$ cat src/rtl/pc_pkg.sv
// Shared types and helpers for the program counter and its return stack.
package pc_pkg;

    typedef enum logic [2:0] {
        PC_OP_HOLD = 3'd0,
        PC_OP_INC  = 3'd1,
        PC_OP_LOAD = 3'd2,
        PC_OP_CALL = 3'd3,
        PC_OP_RET  = 3'd4,
        PC_OP_REL  = 3'd5
    } pc_op_e;

    // Ceiling log2: number of bits needed to index n distinct values.
    function automatic int unsigned clog2(input int unsigned n);
        int unsigned r;
        r = 0;
        while ((64'd1 << r) < 64'(n)) begin
            r = r + 1;
        end
        return r;
    endfunction

endpackage

$ cat src/rtl/pc_ret_stack.sv
// LIFO of return addresses; reset clears the occupancy count only.
module pc_ret_stack
    import pc_pkg::*;
#(
    parameter int unsigned WIDTH = 4,
    parameter int unsigned DEPTH = 4,
    parameter int unsigned SPW   = clog2(DEPTH + 1)
) (
    input  logic             CLK,
    input  logic             RESET,
    input  logic             push,
    input  logic             pop,
    input  logic [WIDTH-1:0] din,
    output logic [WIDTH-1:0] dout,
    output logic [SPW-1:0]   sp,
    output logic             full,
    output logic             empty
);

    localparam int unsigned IDXW    = (DEPTH > 1) ? clog2(DEPTH) : 1;
    localparam int unsigned ENTRIES = 1 << IDXW;

    logic [WIDTH-1:0] mem [ENTRIES];

    assign full  = (sp == SPW'(DEPTH));
    assign empty = (sp == '0);
    assign dout  = empty ? '0 : mem[IDXW'(sp - 1'b1)];

    // Caller guarantees push only when not full and pop only when not empty.
    always_ff @(posedge CLK) begin
        if (RESET) begin
            sp <= '0;
        end else if (push) begin
            mem[IDXW'(sp)] <= din;
            sp             <= sp + 1'b1;
        end else if (pop) begin
            sp <= sp - 1'b1;
        end
    end

endmodule

$ cat src/rtl/program_counter_stack.sv
// Program counter with call/return stack, wrap pulse and sticky fault.
// Optional relative branch input enabled by defining PC_BRANCH_REL_EN.
module program_counter_stack
    import pc_pkg::*;
#(
    parameter int unsigned     WIDTH     = 4,
    parameter int unsigned     DEPTH     = 4,
    parameter logic [WIDTH-1:0] RESET_VEC = '0,
    parameter int unsigned     SPW       = clog2(DEPTH + 1)
) (
    input  logic             CLK,
    input  logic             RESET,
    input  logic             en,
    input  logic             load,
    input  logic             call,
    input  logic             ret,
`ifdef PC_BRANCH_REL_EN
    input  logic             rel,
`endif
    input  logic             OE,
    input  logic [WIDTH-1:0] PC_in,
    output logic [WIDTH-1:0] count,
    output logic [WIDTH-1:0] PC_out,
    output logic             on,
    output logic [SPW-1:0]   sp,
    output logic             stack_full,
    output logic             stack_empty,
    output logic             wrap,
    output logic             fault
);

    pc_op_e           op_c;
    logic             fault_set_c;
    logic [WIDTH-1:0] top_c;
    logic [WIDTH-1:0] count_inc_c;

    assign count_inc_c = count + WIDTH'(1);
    assign PC_out      = OE ? count : '0;
    assign on          = en & ~fault;

    // One operation per cycle; stack misuse raises fault instead of executing.
    always_comb begin
        op_c        = PC_OP_HOLD;
        fault_set_c = 1'b0;
        if (fault) begin
            op_c = PC_OP_HOLD;
        end else if (ret) begin
            if (stack_empty) fault_set_c = 1'b1;
            else             op_c        = PC_OP_RET;
        end else if (call) begin
            if (stack_full) fault_set_c = 1'b1;
            else            op_c        = PC_OP_CALL;
        end else if (load) begin
            op_c = PC_OP_LOAD;
`ifdef PC_BRANCH_REL_EN
        end else if (rel) begin
            op_c = PC_OP_REL;
`endif
        end else if (en) begin
            op_c = PC_OP_INC;
        end
    end

    pc_ret_stack #(
        .WIDTH (WIDTH),
        .DEPTH (DEPTH),
        .SPW   (SPW)
    ) u_stack (
        .CLK   (CLK),
        .RESET (RESET),
        .push  (op_c == PC_OP_CALL),
        .pop   (op_c == PC_OP_RET),
        .din   (count_inc_c),
        .dout  (top_c),
        .sp    (sp),
        .full  (stack_full),
        .empty (stack_empty)
    );

    always_ff @(posedge CLK) begin
        if (RESET) begin
            count <= RESET_VEC;
            wrap  <= 1'b0;
            fault <= 1'b0;
        end else begin
            wrap <= (op_c == PC_OP_INC) && (count == '1);
            if (fault_set_c) fault <= 1'b1;
            case (op_c)
                PC_OP_INC:  count <= count_inc_c;
                PC_OP_LOAD: count <= PC_in;
                PC_OP_CALL: count <= PC_in;
                PC_OP_RET:  count <= top_c;
                // Two's-complement add is the same bit operation as unsigned mod 2^WIDTH.
                PC_OP_REL:  count <= count + PC_in;
                default:    count <= count;
            endcase
        end
    end

endmodule
$ cat config.mk
export PLATFORM = ihp-sg13g2
export DESIGN_NAME = program_counter_stack
export DESIGN_NICKNAME = d
export VERILOG_FILES = /design/src/rtl/pc_pkg.sv /design/src/rtl/pc_ret_stack.sv /design/src/rtl/program_counter_stack.sv
export SDC_FILE = /design/constraint.sdc
export NUM_CORES = 1
export LEC_CHECK = 0
export ABC_AREA = 1
export ABC_CLOCK_PERIOD_IN_PS = 3000
export BUFFER_PORTS_ARGS = -buffer_cell sg13g2_buf_2
export CORE_MARGIN = 22
export CORE_UTILIZATION = 45
export DETAILED_ROUTE_END_ITERATION = 8
export GPL_ROUTABILITY_DRIVEN = 0
export GPL_TIMING_DRIVEN = 0
export PLACE_DENSITY = 0.67
export SLEW_MARGIN = 10
export SYNTH_ARGS = -nofsm -noshare
export SYNTH_HDL_FRONTEND = slang
export SYNTH_HIERARCHICAL = 1
export SYNTH_SLANG_ARGS = --single-unit
$ cat constraint.sdc
create_clock -name CLK -period 3 [get_ports CLK]
set_input_delay 0.6 -clock CLK [delete_from_list [all_inputs] [get_ports CLK]]
set_output_delay 0.6 -clock CLK [all_outputs]
set_load 0.01 [all_outputs]
-- Word-level counts from Yosys, hierarchy flattened
Memories as Yosys holds them, arrays and structs flattened.
Index checks and enable logic that the tools add are counted.
- register bits: 9
- memory bits (writable): 16
- input bits: 11
- output and inout bits: 16
- word-level logic and storage cells: 43
- memories: 1
- memory list (name ; words ; bits a word ; rd ports ; clocked after Yosys merged registers in ; write ports ; RTL line ; source):
    u_stack.mem ; 4 ; 4 ; 1 ; 0 ; 1 ; pc_ret_stack.sv:23 ; logic [WIDTH-1:0] mem [ENTRIES];
- add/subtract/negate cells: 4
- equality and inequality tests: 7
- muxes and demuxes: 20
- bitwise gates (word level): 2
- reduce and logical (&&, ||, !) cells: 5
- operator list (operator ; count):
    3-bit two-way mux ; 6
    4-bit case mux with 4 select lines ; 1
    3-bit == test, second input constant ; 3
    1-bit two-way mux ; 9
    4-bit two-way mux ; 2
    3-bit by 2-bit == test with 1-bit output, second input constant ; 2
    4-bit by 1-bit adder with 4-bit output, second input constant ; 1
    4-bit adder ; 1
    4-bit == test, second input constant ; 1
    2-bit two-way mux ; 2
    4-bit nonzero test ; 1
    3-bit by 1-bit adder with 3-bit output, second input constant ; 1
    3-bit by 1-bit == test with 1-bit output, second input constant ; 1
    3-bit zero test ; 1
    3-bit by 1-bit subtractor with 3-bit output, second input constant ; 1
    2-bit nonzero test ; 1
    2-bit OR reduction ; 1
    1-bit bitwise AND ; 1
    1-bit logical AND ; 1
    1-bit inverter ; 1

-- Longest topological paths before layout
Gate-level depths: netlist of run 1.
- depth in word-level cells: 9
- mapped depth: 11
- mapped depth without buffers: 11

-- Modules after synthesis
The synthesis of run 1 kept the hierarchy.
- by module, submodules not included (module ; times used ; cells each ; area an instance (um2) ; sequential area each (um2)):
    pc_ret_stack ; 1 ; 104 ; 1639.9 ; 930.8
    program_counter_stack ; 1 ; 87 ; 952.6 ; 293.9

-- Worst setup path before layout of run 1
OpenSTA, ideal clock, no wires.
- kind: input -> register
- start: input ret
- end: memory u_stack.mem[2][0]
- setup time: 0.129 ns
- arrival time: 1.297 ns
- data required time: 2.871 ns
- setup slack: 1.573 ns
- cell stages on the path: 7
- path buffers: 0
- cells stage by stage: nor2_2 > nand2_2 > nor2_1 > inv_2 > nor2_2 > nand2_2 > o21ai_1
- cells in the longest elaborated chain, start to end: 6
- ends and longest elaborated chain (item ; RTL line ; source):
    start, declared ; program_counter_stack.sv:16 ; input logic ret,
    3-bit two-way mux ; program_counter_stack.sv:47 ; end else if (ret) begin
    3-bit two-way mux ; program_counter_stack.sv:45 ; if (fault) begin
    3-bit by 2-bit == test with 1-bit output ; program_counter_stack.sv:71 ; .push (op_c == PC_OP_CALL),
    1-bit two-way mux ; pc_ret_stack.sv:33 ; end else if (push) begin
    1-bit two-way mux ; pc_ret_stack.sv:31 ; if (RESET) begin
    1-bit two-way mux (not written as such) ; pc_ret_stack.sv:34 ; mem[IDXW'(sp)] <= din;
    end, declared ; pc_ret_stack.sv:23 ;
No other way between the ends.

-- Final worst setup path of run 1
- start: register u_stack.sp[0]
- end: memory u_stack.mem[2][2]
- cells in the longest elaborated chain, start to end: 9
- elaborated cells between the ends (all ways): 11
- those cells by class: 2 x eq/ne; 8 x mux; 1 x reduce/logical
- ends and longest elaborated chain (item ; RTL line ; source):
    start, declared ; pc_ret_stack.sv:15 ; output logic [SPW-1:0] sp,
    start signal, assigned ; pc_ret_stack.sv:35 ; sp <= sp + 1'b1;
    start signal, assigned ; pc_ret_stack.sv:37 ; sp <= sp - 1'b1;
    3-bit == test ; pc_ret_stack.sv:25 ; assign full = (sp == SPW'(DEPTH));
    2-bit two-way mux ; program_counter_stack.sv:51 ; if (stack_full) fault_set_c = 1'b1;
    3-bit two-way mux ; program_counter_stack.sv:50 ; end else if (call) begin
    3-bit two-way mux ; program_counter_stack.sv:47 ;
    3-bit two-way mux ; program_counter_stack.sv:45 ;
    3-bit by 2-bit == test with 1-bit output ; program_counter_stack.sv:71 ;
    1-bit two-way mux ; pc_ret_stack.sv:33 ;
    1-bit two-way mux ; pc_ret_stack.sv:31 ;
    1-bit two-way mux (not written as such) ; pc_ret_stack.sv:34 ;
Parallel ways exist; a longest one is shown, timed or not.

==> results of run 1 <==
[routing by layer]
layer,part of all wire [%],vias up
Metal2,54,542
Metal3,45,12
Metal4,1.1,0
Metal5,0,-
Metal1,-,723
[power groups by stage]
stage	Sequential [mW]	Clock (mW)	Combinational (mW)
detailed placement	0.594	0	0.178
finish	0.588	0.144	0.177
floorplan	0.588	0	0.116
global route	0.594	0.157	0.204
global placement	0.592	0	0.175
CTS	0.588	0.148	0.179
[cell type report]
cell class	instances	area share, %
Tie cell	25	5.84
Clock inverter	3	0.526
Sequential cell	25	39.4
Timing Repair Buffer	29	8.29
Inverter	32	5.84
Clock buffer	5	2.34
Multi-Input combinational cell	132	37.7
[metrics by stage]
step | util [%] | hold slack, ns | setup slack, ns
3_3_place_gp | 55.3 | 0.279 | 1.30
3_5_place_dp | 55.7 | 0.283 | 1.23
4_1_cts | 57.4 | 0.297 | 1.35
2_1_floorplan | - | 0.268 | 1.57
6_report | 57.4 | 0.298 | 1.37
5_1_grt | 57.4 | 0.302 | 1.12
[Yosys cell counts, drive strengths merged]
cell type / instances
a21oi: 7
a22oi: 8
and2: 1
dfrbpq: 25
inv: 32
nand2: 48
nand3: 10
nor2: 17
nor2b: 11
nor3: 10
o21ai: 17
tiehi: 2
xnor2: 2
xor2: 1
[cells by family (layout without fill, tap and decap cells)]
group	count (synthesis)	count (layout)	synth area share, %
other	2	25	0.560
AO/OA/AOI/OAI	32	32	11.7
AND/OR/NAND/NOR	97	97	31.8
flip-flops	25	25	47.2
buffers and inverters	32	69	7.00
XOR/XNOR	3	3	1.68
[flip-flops by register name, indices dropped and copies added (netlist names)]
register	cells
count	4
wrap	1
u_stack/mem	16
fault	1
u_stack/sp	3
[worst max-delay path: cells and delay by family, from the launching register on]
family	cells	cell delay (ns)
AOI/OAI and AO/OA	1	0.12
buffers and inverters	3	0.29
and+or+nand+nor	7	0.80
DFF	1	0.27
[worst min path at each step]
stage | from | endpoint | slack [ns] | cells after the start
after floorplan | u_stack/mem[0][0]$_DFFE_PP_ | u_stack/mem[0][0]$_DFFE_PP_ | 0.27 | 2
after global placement | u_stack/mem[3][3]$_DFFE_PP_ | u_stack/mem[3][3]$_DFFE_PP_ | 0.28 | 2
after detailed placement | u_stack/mem[2][3]$_DFFE_PP_ | u_stack/mem[2][3]$_DFFE_PP_ | 0.28 | 2
after CTS | u_stack/mem[2][3]$_DFFE_PP_ | u_stack/mem[2][3]$_DFFE_PP_ | 0.30 | 2
after global routing | u_stack/mem[2][3]$_DFFE_PP_ | u_stack/mem[2][3]$_DFFE_PP_ | 0.30 | 2
final | u_stack/mem[2][3]$_DFFE_PP_ | u_stack/mem[2][3]$_DFFE_PP_ | 0.30 | 2
==> out/metrics.cfg, run 1 <==
[worst_hold_path]
hold_path.class = flop to flop

[worst_setup_path]
cp_max_fo = 8
crit_type = flop to flop
r2r_cells = 11
critPathLaunchType = flop
startpoint = u_stack/sp[0]$_SDFFE_PP0P_
path_cells = nor2_2, inv_1, nor2_1, nand2_1, nand2_2, buf_1, nor2_1, inv_2, nor2_2, nand2_2, o21ai_1
rrSetupSlack_ns = 1.37
r2r-start = u_stack/sp[0]$_SDFFE_PP0P_
arrival_ns = 1.69
crit_path_end_kind = flop
worstPathRequired_ns = 3.06
endpoint = u_stack/mem[2][2]$_DFFE_PP_
cpMaxStageDelayCell = dfrbpq_1
r2r-end = u_stack/mem[2][2]$_DFFE_PP_
slowest_delay_ns = 0.27

[drt]
wl_metal3_um = 2160
first_pass_iters = 4
wl_metal4_um = 54
drt_iter0_drc = 69
viasPerCell = 5.09
route.detailed.drc = 0
ant_nets = 0
totalWireLength_um = 4840
metal2_length_um = 2630
wire_per_inst_um = 19.3
vias = 1277

[logic_synthesis]
postSynthCellCount = 191
yosys.area.top_type_share_pct = 47.2
yosys_warnings = 4
synth_area_leader_cell = dfrbpq_1
ys_seq_elements = 25
synth.distinct_cells = 19
yosysSeqAreaShare_pct = 47.2
syn_area_um2 = 2590
syn-mean-instance-area_um2 = 13.6
synth.area.top_cells = dfrbpq_1, nand2_1, inv_1, o21ai_1, nor2b_1

[floorplan]
die_area_um2 = 14400
n_tap_cell = 0
ios = 27
start_util_pct = 47.9
die_x_um = 120
core_um2 = 5410
rows = 19
die_h_um = 120

[placed_design]
portBuffers = 26
hpwl_um = 3750
placedCellCount = 243
placed_area_um2 = 3020

[global_route]
use_metal3_pct = 7.81
grt_pass1_wl_um = 7780
track_usage_pct = 4.93
busiest_layer = Metal2
grt_overflow = 0
use_metal2_pct = 12.5
grt_max_degree = 9
gr-usage-metal4_pct = 0
antenna_found_initial = 0
grt_pass1_vias = 1317

[sta]
drv_fanout = 0
worst_pin_slew_ns = 0.210
rsz0062_at_grt = false
hold_viol = 0
slew_headroom_pct = 91.6
fmax_ghz = 0.614
skew_ns = 0.00216
period_share_pct = 54.3
finalSetupTns_ns = 0
setup_violations = 0
final_max_slew_viol_count = 0
finalCriticalPeriod_ns = 1.63

[final_layout]
fillCellCount = 340
nNetsFinal = 261
final_common_cell = nand2_1
drive_above_1_share_pct = 19.5
multi_input_area_um2 = 1170
layout_common_cells = nand2_1, inv_1, buf_2
syn_to_final_growth_pct = 19.8
fin_cells = 251
final_area_um2 = 3110
seqCellArea_um2 = 1220
antennaDiodeCount = 0

[pwr]
clock_power_share_pct = 15.8
sw_frac_of_total_pct = 24.4
p_leak_nw = 151
power_per_cell_area_nw_per_um2 = 292
peakVddDrop_mv = 2.24
totalPowerFinal_mw = 0.908
p_comb_share_pct = 19.5
switchingPower_mw = 0.221
p_int_mw = 0.686
pwr-share-seq_pct = 64.7

[outcome]
status = complete, no violations

[clock_network]
cts_resized = 0
cts_sinks = 25
root_buffer = buf_4
clkTransAtPathRegs_ns = 0.05
cts_setup_buffers = 0
cts_tree = built
clock_latency_ns = 0.20
htreeDepth = 2
cts_buffers = 5
clock_path_buffers = 2
holdBufCountCts = 0

[flow_run]
cap_violations = 0

Power figures use the tool's default switching activity.
==> run 2, diff against run 1 <==
--- a/config.mk
+++ b/config.mk
@@ -6,14 +6,14 @@
 export NUM_CORES = 1
 export LEC_CHECK = 0
 export ABC_AREA = 1
-export ABC_CLOCK_PERIOD_IN_PS = 3000
+export ABC_CLOCK_PERIOD_IN_PS = 1400
 export BUFFER_PORTS_ARGS = -buffer_cell sg13g2_buf_2
 export CORE_MARGIN = 22
 export CORE_UTILIZATION = 45
 export DETAILED_ROUTE_END_ITERATION = 8
 export GPL_ROUTABILITY_DRIVEN = 0
 export GPL_TIMING_DRIVEN = 0
-export PLACE_DENSITY = 0.67
+export PLACE_DENSITY = 0.7
 export SLEW_MARGIN = 10
 export SYNTH_ARGS = -nofsm -noshare
 export SYNTH_HDL_FRONTEND = slang
==> constraint.sdc (replaced) <==
create_clock -name CLK -period 1.4 [get_ports CLK]
set_input_delay 0.28 -clock CLK [delete_from_list [all_inputs] [get_ports CLK]]
set_output_delay 0.28 -clock CLK [all_outputs]
set_load 0.01 [all_outputs]
==> out/metrics.cfg, run 2 (synthesized netlist as in run 1, its figures left out) <==
[placed_design]
hpwl_um = 3750  ; -0.16%
portBuffers = 26  ; unchanged
placed_area_um2 = 3020  ; unchanged

[global_route]
grt_pass1_vias = 1303  ; -1.1%
grt_max_degree = 9  ; unchanged
antenna_found_initial = 0  ; unchanged
grt_overflow = 0  ; unchanged
grt_pass1_wl_um = 7440  ; -4.4%
track_usage_pct = 4.72  ; -0.21 points

[pwr]
p_int_mw = 1.48  ; +120%
sw_frac_of_total_pct = 24.0  ; -0.40 points
p_comb_share_pct = 20.6  ; +1.1 points
peakVddDrop_mv = 6.11  ; +170%
switchingPower_mw = 0.468  ; +110%
p_leak_nw = 150  ; -0.25%
clock_power_share_pct = 15.3  ; -0.5 points
pwr-share-seq_pct = 64.1  ; -0.6 points
power_per_cell_area_nw_per_um2 = 615  ; +110%

[drt]
drt_iter0_drc = 73  ; +5.8%
viasPerCell = 5.00  ; -1.7%
vias = 1290  ; +1.0%
totalWireLength_um = 4790  ; -1.2%
wire_per_inst_um = 18.6  ; -3.8%
first_pass_iters = 4  ; unchanged
ant_nets = 0  ; unchanged
route.detailed.drc = 0  ; unchanged

[worst_setup_path]
arrival_ns = 1.31  ; -0.38 ns
critPathLaunchType = flop
crit_type = flop to flop
crit_path_end_kind = flop
r2r-start = u_stack/sp[1]$_SDFFE_PP0P_
startpoint = u_stack/sp[1]$_SDFFE_PP0P_
cp_max_fo = 8  ; unchanged
worstPathRequired_ns = 1.46  ; -1.60 ns

[sta]
hold_viol = 0  ; unchanged
worst_pin_slew_ns = 0.183  ; -0.0270 ns
finalCriticalPeriod_ns = 1.26  ; -0.369 ns
skew_ns = 0.00611  ; +0.00395 ns
final_max_slew_viol_count = 0  ; unchanged
setup_violations = 0  ; unchanged
fmax_ghz = 0.795  ; +29%
drv_fanout = 0  ; unchanged
rsz0062_at_grt = false
slew_headroom_pct = 92.7  ; +1.1 points
period_share_pct = 89.9  ; +36 points

[worst_hold_path]
holdCritStartpoint = RESET
hold_path.class = input port to flop

[floorplan]
start_util_pct = 47.9  ; unchanged
ios = 27  ; unchanged
rows = 19  ; unchanged
die_x_um = 120  ; unchanged
die_h_um = 120  ; unchanged
die_area_um2 = 14400  ; unchanged
core_um2 = 5410  ; unchanged
n_tap_cell = 0  ; unchanged

[final_layout]
largest_reg_flops = 16  ; unchanged
fillCellCount = 318  ; -6.5%
nNetsFinal = 268  ; +2.7%
top_regs = u_stack/mem (16), count (4), u_stack/sp (3)
top_register = u_stack/mem
layout_common_cells = nand2_1, inv_1, buf_2
drive_above_1_share_pct = 20.5  ; +1.0 points
syn_to_final_growth_pct = 22.3
fin_util_pct = 58.6  ; +1.2 points
antennaDiodeCount = 0  ; unchanged
final_common_cell = nand2_1
final_area_um2 = 3170  ; +2.1%

[clock_network]
cts_sinks = 25  ; unchanged
clock_latency_ns = 0.19  ; about the same
cts_tree = built
root_buffer = buf_4
clkTransAtPathRegs_ns = 0.05  ; about the same
holdBufCountCts = 0  ; unchanged
clock_path_buffers = 2  ; unchanged
cts_buffers = 5  ; unchanged
htreeDepth = 2  ; unchanged

[outcome]
status = complete, no violations

[flow_run]
cap_violations = 0  ; unchanged

[run 2: final cells by class]
type                            count  area (um2)  share of cell area, %
Multi-Input combinational cell    132        1180                   37.1
Timing Repair Buffer               36         316                   9.95
Clock inverter                      3        16.3                  0.515
Sequential cell                    25        1230                   38.7
Tie cell                           25         181                   5.72
Inverter                           32         181                   5.72
Clock buffer                        5        72.6                   2.29
[run 2: power groups by stage]
stage | Clock (mW) | Sequential, mW | Combinational, mW
finish | 0.298 | 1.25 | 0.401
global route | 0.327 | 1.26 | 0.452
CTS | 0.305 | 1.26 | 0.393
global placement | 0 | 1.27 | 0.375
floorplan | 0 | 1.26 | 0.249
detailed placement | 0 | 1.27 | 0.383
[run 2: worst paths after layout]
kind,to,slack [ns],cells after the start
worst min register to register,u_stack/mem[0][3]$_DFFE_PP_,0.30,2
worst max register to register,u_stack/mem[3][1]$_DFFE_PP_,0.14,11
worst max-delay path,u_stack/mem[3][1]$_DFFE_PP_,0.14,11
worst min-delay path,fault$_SDFFE_PP0P_,0.27,2
[run 2: layer usage]
metal / global-route usage [%] / wire length (um)
Metal2: 11.6 / 2570
Metal3: 7.78 / 2180
Metal5: 0 / 0
Metal4: 0 / 41
[run 2: per-stage QoR]
stage / setup TNS (ns) / power [mW] / hold slack (ns) / worst slack, ns / instances
3_3_place_gp: -2.13 / 1.64 / 0.278 / -0.151 / 240
5_1_grt: 0 / 2.04 / 0.259 / 0.0108 / 258
6_report: 0 / 1.95 / 0.268 / 0.141 / 258
2_1_floorplan: 0 / 1.51 / 0.268 / 0.0665 / 214
4_1_cts: 0 / 1.95 / 0.260 / 0.0253 / 254
3_5_place_dp: -3.92 / 1.65 / 0.281 / -0.230 / 243
[run 2: timing repair]
item / 4_1_cts / 5_1_grt
pin swaps: 2 / 3
setup buffers: 3 / 4
setup endpoints to repair: 23 / 20
gates resized for setup: 3 / 2
[run 2: worst max-delay path, cell delays in order, from the launching register on]
cell and delay, ns:
dfrbpq_2 0.20, nor2_2 0.04, inv_1 0.05, nor2_1 0.05
nand2_1 0.05, nand2_2 0.06, buf_4 0.10, nor2_2 0.09
inv_2 0.05, nor2_2 0.13, nand2_2 0.16, o21ai_1 0.13
==> run 3, diff against run 2 <==
--- a/config.mk
+++ b/config.mk
@@ -8,12 +8,14 @@
 export ABC_AREA = 1
 export ABC_CLOCK_PERIOD_IN_PS = 1400
 export BUFFER_PORTS_ARGS = -buffer_cell sg13g2_buf_2
+export CELL_PAD_IN_SITES_DETAIL_PLACEMENT = 0
+export CELL_PAD_IN_SITES_GLOBAL_PLACEMENT = 2
 export CORE_MARGIN = 22
-export CORE_UTILIZATION = 45
+export CORE_UTILIZATION = 31
 export DETAILED_ROUTE_END_ITERATION = 8
 export GPL_ROUTABILITY_DRIVEN = 0
 export GPL_TIMING_DRIVEN = 0
-export PLACE_DENSITY = 0.7
+export PLACE_DENSITY_LB_ADDON = 0.1
 export SLEW_MARGIN = 10
 export SYNTH_ARGS = -nofsm -noshare
 export SYNTH_HDL_FRONTEND = slang
==> out/metrics.cfg, run 3 (synthesized netlist as in run 1, its figures left out) <==
[sta]
finalCriticalPeriod_ns = 1.27  ; +0.0117 ns
skew_ns = 0.00270  ; -0.00340 ns
worst_pin_slew_ns = 0.157  ; -0.0262 ns
rsz0062_at_grt = false
slew_headroom_pct = 93.7  ; +1.0 points
drv_fanout = 0  ; unchanged
period_share_pct = 90.7  ; +0.84 points
fmax_ghz = 0.787  ; -0.92%
hold_ws_ns = 0.268  ; +0.000119 ns
hold_viol = 0  ; unchanged
final_max_slew_viol_count = 0  ; unchanged
finalSetupTns_ns = 0  ; unchanged
setup_violations = 0  ; unchanged

[clock_network]
cts_buffers = 5  ; unchanged
holdBufCountCts = 0  ; unchanged
clkTransAtPathRegs_ns = 0.05  ; about the same
clock_path_buffers = 2  ; unchanged
cts_tree = built
cts_sinks = 25  ; unchanged
clock_latency_ns = 0.20  ; about the same
htreeDepth = 2  ; unchanged
root_buffer = buf_4

[final_layout]
top_register = u_stack/mem
final_common_cell = nand2_1
syn_to_final_growth_pct = 22.7
nNetsFinal = 268  ; unchanged
largest_reg_flops = 16  ; unchanged
final_area_um2 = 3180  ; +0.29%
drive_above_1_share_pct = 21.3  ; +0.78 points
layout_common_cells = nand2_1, inv_1, buf_2
antennaDiodeCount = 0  ; unchanged
top_regs = u_stack/mem (16), count (4), u_stack/sp (3)

[global_route]
track_usage_pct = 4.14  ; -0.58 points
grt_pass1_vias = 1339  ; +2.8%
grt_max_degree = 9  ; unchanged
grt_overflow = 0  ; unchanged
grt_pass1_wl_um = 8280  ; +11%
antenna_found_initial = 0  ; unchanged

[worst_hold_path]
hold_path.class = input port to flop

[drt]
vias = 1287  ; -0.23%
first_pass_iters = 4  ; unchanged
drt_iter0_drc = 53  ; -27%
viasPerCell = 4.99  ; -0.23%
wire_per_inst_um = 20.1  ; +8.3%
ant_nets = 0  ; unchanged
totalWireLength_um = 5190  ; +8.3%
route.detailed.drc = 0  ; unchanged

[worst_setup_path]
critPathTopFamily = simple AND/OR/NAND/NOR gates
path_buf_inv = 3  ; unchanged
worstPathRequired_ns = 1.47  ; about the same
crit_type = flop to flop
crit_top_cell = nor2_2
crit_path_end_kind = flop
critPathLaunchType = flop
cp_max_fo = 8  ; unchanged
arrival_ns = 1.34  ; +0.03 ns
slowest_delay_ns = 0.22  ; +0.02 ns
cpMaxStageDelayCell = dfrbpq_2
path_cells = nor2_2, inv_1, nor2_1, nand2_1, nand2_2, buf_4, nor2_2, inv_2, nor2_2, nand2_2, o21ai_1

[floorplan]
ios = 27  ; unchanged
start_util_pct = 31.3  ; -17 points
die_x_um = 135  ; +13%
core_um2 = 8270  ; +53%
die_h_um = 135  ; +13%
rows = 24  ; +5
die_area_um2 = 18300  ; +28%
n_tap_cell = 0  ; unchanged

[pwr]
p_leak_nw = 323  ; +110%
power_per_cell_area_nw_per_um2 = 618  ; +0.49%
peakVddDrop_mv = 3.68  ; -40%
totalPowerFinal_mw = 1.97  ; +0.77%

[placed_design]
placed_area_um2 = 3020  ; unchanged
hpwl_um = 4080  ; +9.0%
portBuffers = 26  ; unchanged

[outcome]
status = complete, no violations

[flow_run]
cap_violations = 0  ; unchanged

[run 3: area by class of cell]
type                       instances  area (um2)
clock buffer                       5        72.6
clock inverter                     3        16.3
fill                             565        5090
inverter                          32         181
multi-input combinational        132        1180
sequential                        25        1230
tie                               25         181
timing repair buffer              36         325
[run 3: metal layers]
layer	wire (um)	global-route usage [%]	up-vias	share of wire [%]
Metal1	-	-	734	-
Metal2	2740	9.83	545	53
Metal3	2410	7.07	8	46
Metal4	37	0	0	0.71
Metal5	0	0	-	0
[run 3: worst register-to-register path, stage delays in order, from the launching register on]
cell,delay [ns]
dfrbpq_2,0.22
nor2_2,0.05
inv_1,0.05
nor2_1,0.05
nand2_1,0.05
nand2_2,0.06
buf_4,0.10
nor2_2,0.09
inv_2,0.06
nor2_2,0.13
nand2_2,0.16
o21ai_1,0.12
[run 3: per-stage QoR]
step | cells | setup slack [ns] | util [%]
final | 258 | 0.130 | 38.4
after global routing | 258 | 0.00260 | 38.4
after CTS | 253 | 0.0203 | 37.9
after detailed placement | 243 | -0.260 | 36.5
after global placement | 240 | -0.197 | 36.2
after floorplan | 214 | 0.0665 | -
[run 3: path summary, 6_finish.rpt]
kind                               start                     endpoint  slack (ns)  cells after the start
max           u_stack/sp[0]$_SDFFE_PP0P_  u_stack/mem[1][2]$_DFFE_PP_        0.13                     11
min                                RESET           fault$_SDFFE_PP0P_        0.27                      2
max reg2reg   u_stack/sp[0]$_SDFFE_PP0P_  u_stack/mem[1][2]$_DFFE_PP_        0.13                     11
min reg2reg  u_stack/mem[3][3]$_DFFE_PP_  u_stack/mem[3][3]$_DFFE_PP_        0.29                      2
[run 3: power breakdown]
| part | total, mW | switching [mW] | internal [mW] |
|---|---|---|---|
| clock network | 0.310 | 0.171 | 0.139 |
| registers | 1.26 | 0.0709 | 1.19 |
| logic | 0.399 | 0.238 | 0.160 |
| total | 1.97 | 0.480 | 1.49 |
[run 3: timing repair]
action                                  in CTS  in global routing
endpoints found under the setup margin      23                 22
setup buffers                                2                  5
gates resized for setup                      3                  3
pin swaps                                    2                  4
